`src/rtl/fetch_queue_if.sv`:
```
// Fetch queue bus: instruction-memory request/response channel, decode
// handshake and execute-stage redirect, bundled into one interface.
interface fetch_queue_if #(
  parameter int DBITS = 32
);
  logic             redirect;
  logic [DBITS-1:0] redirect_pc;
  logic             imem_req;
  logic [DBITS-1:0] imem_addr;
  logic             imem_ack;
  logic             imem_rvalid;
  logic [DBITS-1:0] imem_rdata;
  logic             dec_valid;
  logic [DBITS-1:0] dec_pc;
  logic [DBITS-1:0] dec_inst;
  logic             dec_stall;

  // fetch queue side
  modport master (
    input  redirect, redirect_pc, imem_ack, imem_rvalid, imem_rdata, dec_stall,
    output imem_req, imem_addr, dec_valid, dec_pc, dec_inst
  );

  // memory / pipeline environment side
  modport slave (
    output redirect, redirect_pc, imem_ack, imem_rvalid, imem_rdata, dec_stall,
    input  imem_req, imem_addr, dec_valid, dec_pc, dec_inst
  );
endinterface

```
`src/rtl/fetch_queue.sv`:
```
// Instruction fetch queue: issues sequential fetch addresses to a
// variable-latency in-order memory, buffers (pc, inst) pairs in a FIFO and
// hands them to decode. A redirect flushes the FIFO and marks every response
// still in flight for discard via the drop counter.
module fetch_queue #(
  parameter int               DBITS     = 32,
  parameter logic [DBITS-1:0] START_PC  = 'h40,
  parameter logic [DBITS-1:0] INST_SIZE = 'd4,
  parameter int               DEPTH     = 4
) (
  input logic        clk,
  input logic        reset,
  fetch_queue_if.master bus
);
  localparam int AW = $clog2(DEPTH);
  localparam int CW = AW + 1;
  localparam logic [CW:0] DEPTH_C = (CW + 1)'(DEPTH);

  logic [DBITS-1:0] fetch_pc_q, fetch_pc_d;
  logic [DBITS-1:0] resp_pc_q, resp_pc_d;
  logic [AW-1:0]    rd_q, rd_d, wr_q, wr_d;
  logic [CW-1:0]    count_q, count_d;
  logic [CW-1:0]    out_q, out_d;
  logic [CW-1:0]    drop_q, drop_d;
  logic [DBITS-1:0] pc_mem   [DEPTH];
  logic [DBITS-1:0] inst_mem [DEPTH];
  logic [CW:0]      credit;
  logic             issue, accept, push, pop;

  // Next-state: credit-based issue, response push/drop, pop, redirect flush.
  // Outstanding includes responses destined for the drop counter, so credit
  // stays exhausted until stale responses have drained.
  always_comb begin
    credit     = {1'b0, count_q} + {1'b0, out_q};
    issue      = !bus.redirect && (credit < DEPTH_C);
    accept     = issue && bus.imem_ack;
    pop        = (count_q != '0) && !bus.dec_stall && !bus.redirect;
    push       = bus.imem_rvalid && !bus.redirect && (drop_q == '0);
    fetch_pc_d = fetch_pc_q;
    resp_pc_d  = resp_pc_q;
    rd_d       = rd_q;
    wr_d       = wr_q;
    count_d    = count_q;
    out_d      = out_q;
    drop_d     = drop_q;
    if (bus.redirect) begin
      fetch_pc_d = bus.redirect_pc;
      resp_pc_d  = bus.redirect_pc;
      rd_d       = '0;
      wr_d       = '0;
      count_d    = '0;
      out_d      = out_q - CW'(bus.imem_rvalid);
      drop_d     = out_q - CW'(bus.imem_rvalid);
    end else begin
      if (accept) fetch_pc_d = fetch_pc_q + INST_SIZE;
      if (bus.imem_rvalid && (drop_q != '0)) drop_d = drop_q - CW'(1);
      if (push) begin
        wr_d      = wr_q + AW'(1);
        resp_pc_d = resp_pc_q + INST_SIZE;
      end
      if (pop) rd_d = rd_q + AW'(1);
      count_d = count_q + CW'(push) - CW'(pop);
      out_d   = out_q + CW'(accept) - CW'(bus.imem_rvalid);
    end
  end

  // Control state registers.
  always_ff @(posedge clk or negedge reset) begin
    if (!reset) begin
      fetch_pc_q <= START_PC;
      resp_pc_q  <= START_PC;
      rd_q       <= '0;
      wr_q       <= '0;
      count_q    <= '0;
      out_q      <= '0;
      drop_q     <= '0;
    end else begin
      fetch_pc_q <= fetch_pc_d;
      resp_pc_q  <= resp_pc_d;
      rd_q       <= rd_d;
      wr_q       <= wr_d;
      count_q    <= count_d;
      out_q      <= out_d;
      drop_q     <= drop_d;
    end
  end

  // FIFO payload storage; contents are only visible while count is nonzero.
  always_ff @(posedge clk) begin
    if (push) begin
      pc_mem[wr_q]   <= resp_pc_q;
      inst_mem[wr_q] <= bus.imem_rdata;
    end
  end

  // Reset gates the request combinationally so it drops the moment reset asserts.
  assign bus.imem_req  = issue && reset;
  assign bus.imem_addr = fetch_pc_q;
  assign bus.dec_valid = (count_q != '0);
  assign bus.dec_pc    = bus.dec_valid ? pc_mem[rd_q]   : '0;
  assign bus.dec_inst  = bus.dec_valid ? inst_mem[rd_q] : '0;
endmodule

```
`src/flat_wrapper.sv`:
```
// flat-port wrapper written by rule: the top's interface ports become plain ports
module fetch_queue_flat 
#(
  parameter int               DBITS     = 32,
  parameter logic [DBITS-1:0] START_PC  = 'h40,
  parameter logic [DBITS-1:0] INST_SIZE = 'd4,
  parameter int               DEPTH     = 4
)
  (clk, reset, bus_redirect, bus_redirect_pc, bus_imem_ack, bus_imem_rvalid, bus_imem_rdata, bus_dec_stall, bus_imem_req, bus_imem_addr, bus_dec_valid, bus_dec_pc, bus_dec_inst);
  fetch_queue_if #(.DBITS(DBITS)) bus_i ();
  input logic clk;
  input logic reset;
  input wire logic [$bits(bus_i.redirect)-1:0] bus_redirect;
  input wire logic [$bits(bus_i.redirect_pc)-1:0] bus_redirect_pc;
  input wire logic [$bits(bus_i.imem_ack)-1:0] bus_imem_ack;
  input wire logic [$bits(bus_i.imem_rvalid)-1:0] bus_imem_rvalid;
  input wire logic [$bits(bus_i.imem_rdata)-1:0] bus_imem_rdata;
  input wire logic [$bits(bus_i.dec_stall)-1:0] bus_dec_stall;
  output wire logic [$bits(bus_i.imem_req)-1:0] bus_imem_req;
  output wire logic [$bits(bus_i.imem_addr)-1:0] bus_imem_addr;
  output wire logic [$bits(bus_i.dec_valid)-1:0] bus_dec_valid;
  output wire logic [$bits(bus_i.dec_pc)-1:0] bus_dec_pc;
  output wire logic [$bits(bus_i.dec_inst)-1:0] bus_dec_inst;
  assign bus_i.redirect = bus_redirect;
  assign bus_i.redirect_pc = bus_redirect_pc;
  assign bus_i.imem_ack = bus_imem_ack;
  assign bus_i.imem_rvalid = bus_imem_rvalid;
  assign bus_i.imem_rdata = bus_imem_rdata;
  assign bus_i.dec_stall = bus_dec_stall;
  assign bus_imem_req = bus_i.imem_req;
  assign bus_imem_addr = bus_i.imem_addr;
  assign bus_dec_valid = bus_i.dec_valid;
  assign bus_dec_pc = bus_i.dec_pc;
  assign bus_dec_inst = bus_i.dec_inst;
  fetch_queue #(.DBITS(DBITS), .START_PC(START_PC), .INST_SIZE(INST_SIZE), .DEPTH(DEPTH)) u_core (.clk(clk), .reset(reset), .bus(bus_i));
endmodule
```
`config.mk`:
```
export PLATFORM = asap7
export DESIGN_NAME = fetch_queue_flat
export DESIGN_NICKNAME = d
export VERILOG_FILES = /design/src/rtl/fetch_queue_if.sv /design/src/rtl/fetch_queue.sv /design/src/flat_wrapper.sv
export SDC_FILE = /design/constraint.sdc
export NUM_CORES = 1
export LEC_CHECK = 0
export BUFFER_PORTS_ARGS = -buffer_cell BUFx2_ASAP7_75t_R
export CORE_MARGIN = 1
export CORE_UTILIZATION = 41
export CORNER = BC
export CTS_CLUSTER_DIAMETER = 40
export CTS_CLUSTER_SIZE = 8
export DETAILED_ROUTE_END_ITERATION = 16
export GPL_ROUTABILITY_DRIVEN = 0
export PLACE_DENSITY = 0.6
export SYNTH_ARGS = -nofsm -noshare
export SYNTH_HDL_FRONTEND = slang
export SYNTH_SLANG_ARGS = --single-unit
```
`constraint.sdc`:
```
# times in ps, capacitances in fF
create_clock -name clk -period 266 [get_ports clk]
set_input_delay 53.2 -clock clk [delete_from_list [all_inputs] [get_ports clk]]
set_output_delay 53.2 -clock clk [all_outputs]
set_load 1 [all_outputs]
```
======== Yosys cells after proc, flatten, opt, wreduce, memory -nomap -nowiden ========
Memory sizes are Yosys's and may differ from the RTL's.
Index checks and enable logic that the tools add are counted.
storage, ports and cells
  bits in registers ....................... 77
  bits in writable memories ............... 256
  input port bits ......................... 70
  output and inout bits ................... 98
  memories ................................ 2
cells by class
  add/sub/neg operators ................... 11
  order comparisons ....................... 1
  multiplexer cells ....................... 16
  reduce and logical (&&, ||, !) cells .... 17
memories
  name             words  bits a word  rd ports  clocked after Yosys merged registers in  write ports  RTL line           source
  u_core.inst_mem  4      32           1         0                                        1            fetch_queue.sv:26  logic [DBITS-1:0] inst_mem [DEPTH];
  u_core.pc_mem    4      32           1         0                                        1            fetch_queue.sv:25  logic [DBITS-1:0] pc_mem [DEPTH];
operator list
  cell                                                                          number
  32-bit 2-to-1 mux                                                             6
  32-bit by 3-bit adder with 32-bit output, second input constant               2
  3-bit 2-to-1 mux                                                              4
  3-bit by 1-bit subtractor with 3-bit output                                   3
  1-bit logical AND                                                             8
  2-bit 2-to-1 mux                                                              4
  2-bit nonzero test                                                            4
  3-bit by 1-bit adder with 3-bit output                                        2
  3-bit nonzero test                                                            2
  2-bit by 1-bit adder with 2-bit output, second input constant                 2
  3-bit by 3-bit adder with 4-bit output                                        1
  4-bit by 3-bit less-than comparator with 1-bit output, second input constant  1
  3-bit zero test                                                               1
  3-bit by 1-bit subtractor with 3-bit output, second input constant            1
  1-bit zero test                                                               2
  1-bit 2-to-1 mux                                                              2

======== Depth between registers and ports, before layout ========
Gate-level depths: netlist (run 1).
  depth after elaboration ................. 7
  mapped depth ............................ 10

======== Worst setup path before layout (run 1) ========
No wires, ideal clock.
  kind .................................... in2reg
  from .................................... in bus_imem_rvalid
  to ...................................... reg u_core.count_q[2]
  library setup time ...................... 14.6 ps
  arrival time ............................ 233.7 ps
  setup slack ............................. 17.7 ps
  stages .................................. 9
  buffers on the path ..................... 2
  path through ............................ BUFx3 AND4x1 BUFx3 NAND2x1 OR2x2 FAx1 XNOR2x2 XNOR2x2 AND2x2
between the ends
  word-level cells in the longest chain between the ends .. 5
RTL lines
  item                                         RTL line            source
  start: declaration                           flat_wrapper.sv:16  input wire logic [$bits(bus_i.imem_rvalid)-1:0] bus_imem_rvalid;
  1-bit logical AND (2 in series)              fetch_queue.sv:38   push = bus.imem_rvalid && !bus.redirect && (drop_q == '0);
  3-bit by 1-bit adder with 3-bit output       fetch_queue.sv:62   count_d = count_q + CW'(push) - CW'(pop);
  3-bit by 1-bit subtractor with 3-bit output  fetch_queue.sv:62
  3-bit 2-to-1 mux                             fetch_queue.sv:46   if (bus.redirect) begin
  named net u_core.count_d[2]                  fetch_queue.sv:22   logic [CW-1:0] count_q, count_d;
  end signal: assignment                       fetch_queue.sv:82   count_q <= count_d;
  end: declaration                             fetch_queue.sv:22
The timed path passes the listed nets, and every way through them passes these cells.
A chain may end at the register's enable or synchronous reset.

======== Worst setup path after layout (run 1) ========
  from .................................... reg u_core.rd_q[0]
  to ...................................... out bus_dec_inst[8]
between the ends
  word-level cells in the longest chain between the ends .. 2
RTL lines
  item                      RTL line            source
  start: declaration        fetch_queue.sv:21   logic [AW-1:0] rd_q, rd_d, wr_q, wr_d;
  start signal: assignment  fetch_queue.sv:80   rd_q <= rd_d;
  memory read 4 x 32 bit    -
  32-bit 2-to-1 mux         fetch_queue.sv:101  assign bus.dec_inst = bus.dec_valid ? inst_mem[rd_q] : '0;
  end: declaration          flat_wrapper.sv:23  output wire logic [$bits(bus_i.dec_inst)-1:0] bus_dec_inst;
Every way passes these cells.

==> impl_metrics.yaml, run 1 <==
logic_synthesis:
  synth_area_leaders: "DFFHQNx1, DFFASRHQNx1, NAND2x1, AO21x1, OA211x2"
  synth.largest_area_cell: "DFFHQNx1"
  synth_fa_ha_area_share_pct: 0.170
  ys_types: 37
  synth-simple-area-share_pct: 21.2
  syn_avg_cell_area_sq_um: 0.130
  ys_ff_latch: 331
  yosys.area.top_type_share_pct: 31.1
  synthXorXnorAreaFrac_pct: 2.27
  synth_seq_area_share_pct: 42.9
  netlist_area_sq_um: 240
  synth-compound-area-share_pct: 24.8
  synthCells: 1844
  synth_comb_area_leader: "compound AO/OA/AOI/OAI gates"
  yosys_warnings: 1
setup_path:
  critPathKind: "flip-flop to output pin"
  crit_top_cell: "BUFx6f"
  cp_max_fo: 20
  startpoint: "u_core.rd_q[0]"
  r2r_slack_ps: 18
  cp-start-kind: "flip-flop"
  critPathMaxStageDelay_ps: 42
  crit_required_ps: 213
  r2r_end: "u_core.bus.imem_addr[25]"
  crit_chain: "BUFx6f > BUFx6f > BUFx12f > NAND2x1 > OA211x2 > OA21x2 > BUFx2"
  cpMaxStageDelayCell: "DFFASRHQNx1"
  crit_end: "bus_dec_inst[8]"
  reg2reg_depth: 6
  critical_path_arrival_ps: 242
  timing.rr.start: "u_core.bus.imem_addr[6]"
  critPathCaptureType: "output pin"
global_routing:
  gr-total-overflow: 0
  grt_first_pass_wirelength_mm: 8.12
  grt_pass1_vias: 15400
  grt_usage_pct: 9.20
  grt_max_degree: 76
cts:
  numCtsBuffers: 47
  cts_root_buf: "BUFx8"
  clk_pin_slew_worst_paths_ps: 9
  clockBufferDepth: 3
  clk_latency_ps: 73
  clock-sinks: 331
  h-tree-depth: 2
  cts_tree: "done"
finish:
  antennaDiodeCount: 0
  drive_above_1_share_pct: 40.7
  nets: 2194
  final_util_pct: 48.6
  syn_to_final_growth_pct: 17.3
  fillers: 2926
run_status:
  violations: "negative setup slack"
  status: "finished, violations left"
timing:
  setup_slack_ps: -29.5
  tns_ps: -1661
  worst_pin_slew_ps: 190
  grt_setup_unrepaired: "true"
  hold_viol_final: 0
  finalClockSkew_ps: 6.98
  fmax_mhz: 3380
  period_needed_ps: 296
  setup_viol: 65
  drv_slew: 0
  slew_headroom_pct: 40.7
  whs_ps: 4.99
  finalCritPeriodShare_pct: 111
floorplanning:
  rows: 89
  die_h_microns: 26.2
  die_w_microns: 26.2
  core_sq_um: 580
  dieArea_sq_um: 687
  io_pins: 168
  start_util_pct: 41.4
power:
  power.leakage_nw: 192
  ir_drop_uv: 10100
  power.density_nw_per_um2: 31100
routing:
  drtIter0Drc: 382
  wl_per_cell_microns: 2.36
  vias_per_cell: 7.40
  ant_nets: 0
  route.detailed.drc: 0
  firstDrtPassIters: 4
  vias: 17100
  drt-total-wl_mm: 5.48
flow_run:
  drv_cap: 0
placement:
  dp_slack_ps: 20.1
  io_buffers: 167
  dpl.hpwl_mm: 3.50
min_path:
  hold_class: "input pin to flip-flop"
## critical path: cells and delay by family (launching register included)
kind | cells | cell delay (ps)
and+or+nand+nor | 1 | 7
AOI/OAI and AO/OA | 2 | 43
DFF | 1 | 42
buffers and inverters | 4 | 66
## cells by family after synthesis
logic type | after synthesis
AOI/OAI and AO/OA | 565
xor gates and xnor gates | 34
adders and majority gates | 2
buffers and inverters | 345
DFF | 331
other | 1
and+or+nand+nor | 566
## what timing repair did
| item | 4_1_cts | 5_1_grt |
|---|---|---|
| setup endpoints to repair | 66 | 66 |
| cloned | 0 | 12 |
| setup buffers | 7 | 3 |
| pin swaps | 1 | 1 |
| hold endpoints to repair | 88 | 0 |
| hold buffers | 50 | 0 |
| resized for setup | 28 | 53 |
## stage by stage
step	power, W	instances	instance area, sq um
floorplan	0.00527	1918	243
global placement	0.00593	2180	256
detailed placement	0.00595	2180	256
CTS	0.00859	2303	278
global route	0.00903	2317	282
finish	0.00876	2317	282
## Yosys cell counts (all sizes together)
cell type and instances:
BUF 159, AO31 3, NAND3 1, OAI21 11, DFFASRHQN 75, TIEHI 1
NOR2 77, OR4 30, XNOR2 19, AO21 184, OR5 10, AND5 4
FA 2, DFFHQN 256, OA21 149, OR2 9, OR3 42, NOR3 4
AO222 3, AO211 1, XOR2 15, AOI211 1, NAND2 215, AND2 151
AND3 14, AO32 10, AO221 11, AO22 5, AOI21 55, INV 186
AND4 9, OA211 132
## sequential cells by signal (all words and copies together), names as in the netlist
register              count
u_core.wr_q               2
u_core.rd_q               2
u_core.pc_mem           128
u_core.inst_mem         128
u_core.resp_pc_q         31
u_core.out_q              3
u_core.drop_q             3
u_core.count_q            3
u_core.bus.imem_addr     31
## power breakdown
part	switching (W)	leakage (nW)	total [W]	internal, W
sequential	0.000311	47.1	0.00291	0.00260
combinational	0.00141	128	0.00329	0.00188
clock	0.000868	16.2	0.00256	0.00169
total	0.00259	192	0.00876	0.00618
## cell usage in the layout (no fill, tap or decap), types with 15 or more instances in the layout
cell type / count
BUFx2: 210
OA211x2: 132
INVx1: 185
OR4x1: 30
AND2x2: 150
TIEHIx1: 75
OR3x1: 41
NAND2x1: 215
NOR2x1: 77
DFFHQNx1: 256
DFFASRHQNx1: 75
AOI21x1: 55
XOR2x2: 15
BUFx3: 78
OA21x2: 149
BUFx6f: 19
AO21x1: 184
BUFx16f: 44
XNOR2x2: 19
## cell type report
class,count,area [sq um],area share (%)
Inverter,186,8.15,2.89
Tap cell,178,5.19,1.84
Clock buffer,64,16.2,5.75
Clock inverter,2,0.525,0.186
Sequential cell,331,103,36.6
Multi-Input combinational cell,1167,116,41.3
Tie cell,75,3.28,1.16
Timing Repair Buffer,314,28.9,10.3
## worst min path at each step
stage | from | to | cells after the start | slack, ps
5_1_grt | bus_imem_rvalid | u_core.drop_q[0] | 3 | 0.7
4_1_cts | bus_redirect_pc[10] | u_core.bus.imem_addr[10] | 3 | 0.5
3_3_place_gp | u_core.pc_mem[2][11] | u_core.pc_mem[2][11] | 1 | 37
6_report | bus_imem_rvalid | u_core.drop_q[0] | 3 | 5
3_5_place_dp | u_core.pc_mem[0][14] | u_core.pc_mem[0][14] | 1 | 38
2_1_floorplan | reset | u_core.bus.imem_addr[6] | 0 | 27
## per-layer routing
| metal | GRT usage [%] | wire length [microns] | share of wire [%] | vias up |
|---|---|---|---|---|
| M7 | 0 | 0 | 0 | - |
| M6 | 0 | 0 | 0 | 0 |
| M5 | 1.56 | 113 | 2.1 | 0 |
| M4 | 2.69 | 494 | 9.0 | 118 |
| M3 | 18.2 | 2600 | 47 | 907 |
| M2 | 22.4 | 2270 | 41 | 9499 |
| M1 | - | - | - | 6617 |
Note: power is estimated with default switching activity, not from simulation.
==> run 2, diff against run 1 <==
Settings changed: CORE_ASPECT_RATIO set to 1.2.
==> run 2 against run 1 <==
Against the previous run:
- the run still ends with negative setup slack unresolved
- worst hold slack better by 1.5 ps
- register-to-register slack better by 4 ps
- sequential power about the same
- clock-buffer cell count down 4
- combinational power up 2%
- maximum frequency down 0.50%
- core utilization up 0.53 points
- clock skew about the same
- wire length about the same
- sequential cell count unchanged
- first-iteration DRC count down 15%
- largest power group unchanged
==> impl_metrics.yaml, run 2 (same netlist as run 1, synthesis figures left out) <==
floorplanning:
  dieArea_sq_um: 687
  start_util_pct: 41.6
  rows: 97
  die_w_microns: 24.1
  io_pins: 168
  core_sq_um: 577
  die_h_microns: 28.5
finish:
  nets: 2207
  layout_common_cells: "DFFHQNx1, NAND2x1, BUFx2, INVx1, AO21x1"
  final_util_pct: 49.1
  stdcell_area_sq_um: 283
  drive_above_1_share_pct: 41.0
  reg_top3: "u_core.inst_mem: 128 flops, u_core.pc_mem: 128 flops"
  antennaDiodeCount: 0
  syn_to_final_growth_pct: 18.0
  fillers: 2975
  final_common_cell: "DFFHQNx1"
power:
  power_switching_share_pct: 29.3
  p_sw_w: 0.00256
  p_int_w: 0.00619
  ir_drop_uv: 14500
  power.density_nw_per_um2: 30900
  clockPowerShare_pct: 28.2
  p_seq_share_pct: 33.4
  power.leakage_nw: 195
  power_frac_comb_pct: 38.4
routing:
  routed-wl-m3_mm: 2.78
  wl_m2_mm: 2.16
  firstDrtPassIters: 4
  ant_nets: 0
  drt-total-wl_mm: 5.48
  route.detailed.drc: 0
  drtIter0Drc: 325
  dr_wl_m4_microns: 414
  vias_per_cell: 7.23
  vias: 16900
  wl_per_cell_microns: 2.34
cts:
  clockBufferDepth: 3
  clk_pin_slew_worst_paths_ps: 8
  numCtsBuffers: 47
  cts_root_buf: "BUFx8"
  cts_tree: "done"
  h-tree-depth: 2
  clock-sinks: 331
  clk_latency_ps: 72
flow_run:
  drv_cap: 0
placement:
  io_buffers: 167
  dpl_cell_area_sq_um: 257
  dpl.hpwl_mm: 3.57
timing:
  hold_viol_final: 0
  setup_slack_ps: -31.0
  setup_viol: 65
  whs_ps: 6.51
  finalCritPeriodShare_pct: 112
  drv_slew: 0
  worst_pin_slew_ps: 126
  slew_headroom_pct: 60.5
  period_needed_ps: 297
  grt_setup_unrepaired: "true"
  fmax_mhz: 3370
  finalClockSkew_ps: 6.95
global_routing:
  gr-total-overflow: 0
  grt_first_pass_wirelength_mm: 8.35
  grt_usage_pct: 9.32
  grt_max_degree: 66
  grt_pass1_vias: 15800
run_status:
  status: "finished, violations left"
  violations: "negative setup slack"
setup_path:
  critPathKind: "flip-flop to output pin"
  cp-start-kind: "flip-flop"
  critPathCaptureType: "output pin"
  critical_path_arrival_ps: 244
  cp_max_fo: 16
  crit_required_ps: 213
min_path:
  hold_class: "input pin to flip-flop"
==> run 2: critical path, stage by stage (launching register included) <==
cell         delay (ps)
DFFASRHQNx1          46
BUFx6f               18
BUFx6f               18
BUFx12f              17
NAND2x1               7
OA211x2              26
OA21x2               17
BUFx2                14
==> run 2: cell type report <==
cell class / count / area, sq um / share of cell area (%)
inverters: 186 / 8.15 / 2.88
tie cells: 75 / 3.28 / 1.16
clock buffers: 60 / 15.7 / 5.53
multi-input cells: 1167 / 116 / 41.1
well taps: 194 / 5.66 / 2.00
repair buffers: 327 / 30.9 / 10.9
clock inverters: 1 / 0.146 / 0.0515
flip-flops and latches: 331 / 103 / 36.4
==> run 2: path summary, 6_finish.rpt <==
path | start | end | slack, ps | depth (start not counted)
min in group asynchronous | reset | u_core.bus.imem_addr[27] | 8 | 2
max in group asynchronous | reset | u_core.resp_pc_q[6] | 194 | 2
max | u_core.rd_q[0] | bus_dec_inst[18] | -31 | 7
max reg2reg | u_core.drop_q[0] | u_core.pc_mem[2][8] | 21 | 6
min | bus_redirect_pc[31] | u_core.resp_pc_q[31] | 7 | 3
min reg2reg | u_core.pc_mem[2][22] | u_core.pc_mem[2][22] | 37 | 1
==> run 2: power by group through the flow <==
stage                     Combinational [W]  Clock (W)  Sequential [W]
after CTS                           0.00322    0.00249         0.00292
after floorplan                     0.00234          0         0.00293
after global placement              0.00299          0         0.00296
after global routing                0.00352    0.00256         0.00294
after detailed placement            0.00301          0         0.00296
final                               0.00336    0.00247         0.00292
==> run 2: stage by stage <==
| step | TNS (ps) | worst slack (ps) | instances | total power, W |
|---|---|---|---|---|
| after detailed placement | 0 | 17.3 | 2202 | 0.00597 |
| after floorplan | 0 | 17.7 | 1918 | 0.00527 |
| final | -1714 | -31.0 | 2341 | 0.00875 |
| after global placement | 0 | 17.6 | 2202 | 0.00595 |
| after CTS | -1735 | -30.7 | 2324 | 0.00863 |
| after global routing | -2283 | -40.7 | 2341 | 0.00902 |
==> run 2: layer usage <==
layer | up-vias | share of wire (%) | global-route usage, %
M7 | - | 0 | 0
M3 | 793 | 51 | 19.6
M2 | 9374 | 39 | 21.5
M1 | 6638 | - | -
M4 | 118 | 7.6 | 2.38
M6 | 0 | 0 | 0
M5 | 0 | 2.3 | 1.79
==> run 2: repair_timing <==
| action | in CTS | in global routing |
|---|---|---|
| cloned | 5 | 10 |
| hold endpoints to repair | 85 | 1 |
| endpoints found under the setup margin | 66 | 66 |
| resized for setup | 56 | 39 |
| hold buffers | 49 | 1 |
| setup buffers | 7 | 7 |
| pin swaps | 19 | 23 |
==> run 3, diff against run 2 <==
Settings changed: RECOVER_POWER set to 100, TNS_END_PERCENT set to 10.
==> run 3 against run 2 <==
Against the previous run:
- the run still ends with negative setup slack unresolved
- global-route usage shrank 0.15 points
- worst hold slack lost 0.25 ps
- combinational power shrank 3%
- critical endpoint is now bus_dec_inst[24]
==> impl_metrics.yaml, run 3 (same netlist as run 1, synthesis figures left out) <==
flow_run:
  drv_cap: 0
setup_path:
  critPathKind: "flip-flop to output pin"
  crit_chain: "INVx2 > BUFx10 > OA211x2 > OA21x2 > BUFx2"
  cpLargestDelayFamily: "compound AO/OA/AOI/OAI gates"
  cp_max_fo: 28
  cpMaxStageDelayCell: "DFFASRHQNx1"
  crit_required_ps: 213
  critical_path_arrival_ps: 245
  critPathMaxStageDelay_ps: 49
  worst-path-buf-inv: 3
  critPathCaptureType: "output pin"
  cp-start-kind: "flip-flop"
routing:
  ant_nets: 0
  firstDrtPassIters: 4
  wl_per_cell_microns: 2.33
  drtIter0Drc: 323
  vias_per_cell: 7.29
  route.detailed.drc: 0
  vias: 17000
  drt-total-wl_mm: 5.42
finish:
  antennaDiodeCount: 0
  layout_common_cells: "DFFHQNx1, NAND2x1, BUFx2, AO21x1, INVx1"
  nets: 2192
  final_common_cell: "DFFHQNx1"
  syn_to_final_growth_pct: 17.2
  final_util_pct: 48.8
  drive_above_1_share_pct: 40.6
  reg_top3: "u_core.inst_mem: 128 flops, u_core.pc_mem: 128 flops"
floorplanning:
  rows: 97
  die_w_microns: 24.1
  dieArea_sq_um: 687
  io_pins: 168
  core_sq_um: 577
  start_util_pct: 41.6
  die_h_microns: 28.5
run_status:
  status: "finished, violations left"
  violations: "negative setup slack"
timing:
  fmax_mhz: 3350
  worst_pin_slew_ps: 179
  drv_slew: 0
  period_needed_ps: 298
  setup_viol: 65
  finalClockSkew_ps: 6.62
  setup_slack_ps: -32.1
  finalCritPeriodShare_pct: 112
  grt_setup_unrepaired: "true"
  slew_headroom_pct: 44.1
  hold_viol_final: 0
power:
  ir_drop_uv: 14800
  total_power_w: 0.00864
  power.leakage_nw: 192
  power.density_nw_per_um2: 30700
global_routing:
  grt_pass1_vias: 15700
  grt_first_pass_wirelength_mm: 8.25
  gr-total-overflow: 0
  grt_usage_pct: 9.17
  grt_max_degree: 66
cts:
  cts_tree: "done"
  clk_latency_ps: 72
  h-tree-depth: 2
  numCtsBuffers: 47
  clock-sinks: 331
  clk_pin_slew_worst_paths_ps: 8
  clockBufferDepth: 3
  cts_root_buf: "BUFx8"
placement:
  dpl.hpwl_mm: 3.57
  io_buffers: 167
min_path:
  hold_class: "input pin to flip-flop"
[run 3: cell count changes in the layout (fill, tap and decap cells not counted), sizes merged]
cell  delta
BUF     -15
[run 3: final cells by class]
class                           instances  area (sq um)
Clock buffer                           60          15.7
Sequential cell                       331           103
Clock inverter                          1         0.146
Multi-Input combinational cell       1167           116
Fill cell                            2979           295
Inverter                              186          8.16
Tap cell                              194          5.66
Timing Repair Buffer                  312          29.1
Tie cell                               75          3.28
[run 3: report_power, final]
group / switching (W) / total [W] / leakage (nW) / internal, W
sequential: 0.000317 / 0.00292 / 47.1 / 0.00260
combinational: 0.00138 / 0.00325 / 130 / 0.00187
clock: 0.000833 / 0.00246 / 15.6 / 0.00163
total: 0.00253 / 0.00864 / 192 / 0.00611
[run 3: worst min-delay path, stage by stage]
cell and delay (ps):
BUFx2 10, AND2x2 15, AO31x2 10
[run 3: path summary, 6_finish.rpt]
path                                          from                  endpoint  slack [ps]  cells after the start
hold reg to reg               u_core.pc_mem[2][22]      u_core.pc_mem[2][22]          37                      1
setup reg to reg           u_core.bus.imem_addr[9]  u_core.bus.imem_addr[25]          24                      6
max in group asynchronous                    reset   u_core.bus.imem_addr[6]         168                      2
hold / removal                 bus_redirect_pc[31]      u_core.resp_pc_q[31]           6                      3
min in group asynchronous                    reset  u_core.bus.imem_addr[27]          18                      2
setup / recovery                    u_core.rd_q[1]          bus_dec_inst[24]         -32                      5
[run 3: per-stage QoR]
stage                     setup WS (ps)  hold slack, ps  instance area (sq um)  setup TNS (ps)  cells
after CTS                         -30.6           0.181                    278           -1737   2317
after detailed placement           17.3            37.5                    257               0   2202
after global placement             17.6            37.2                    257               0   2202
after floorplan                    17.7            27.4                    243               0   1918
after global routing              -33.5            1.35                    282           -1993   2326
final                             -32.1            6.26                    282           -1521   2326
[run 3: timing repair]
action,CTS,global route
pin swaps,13,71
setup buffers,4,1
resized for setup,20,63
setup endpoints to repair,66,66
hold buffers,49,1
gates cloned,1,8
hold endpoints to repair,85,1
[run 3: layer usage]
layer,vias to the layer above,global-route usage [%],routed length (microns)
M1,6608,-,-
M2,9427,21.3,2160
M3,798,19.1,2720
M4,121,2.38,415
M5,0,1.79,128
M6,0,0,0
M7,-,0,0
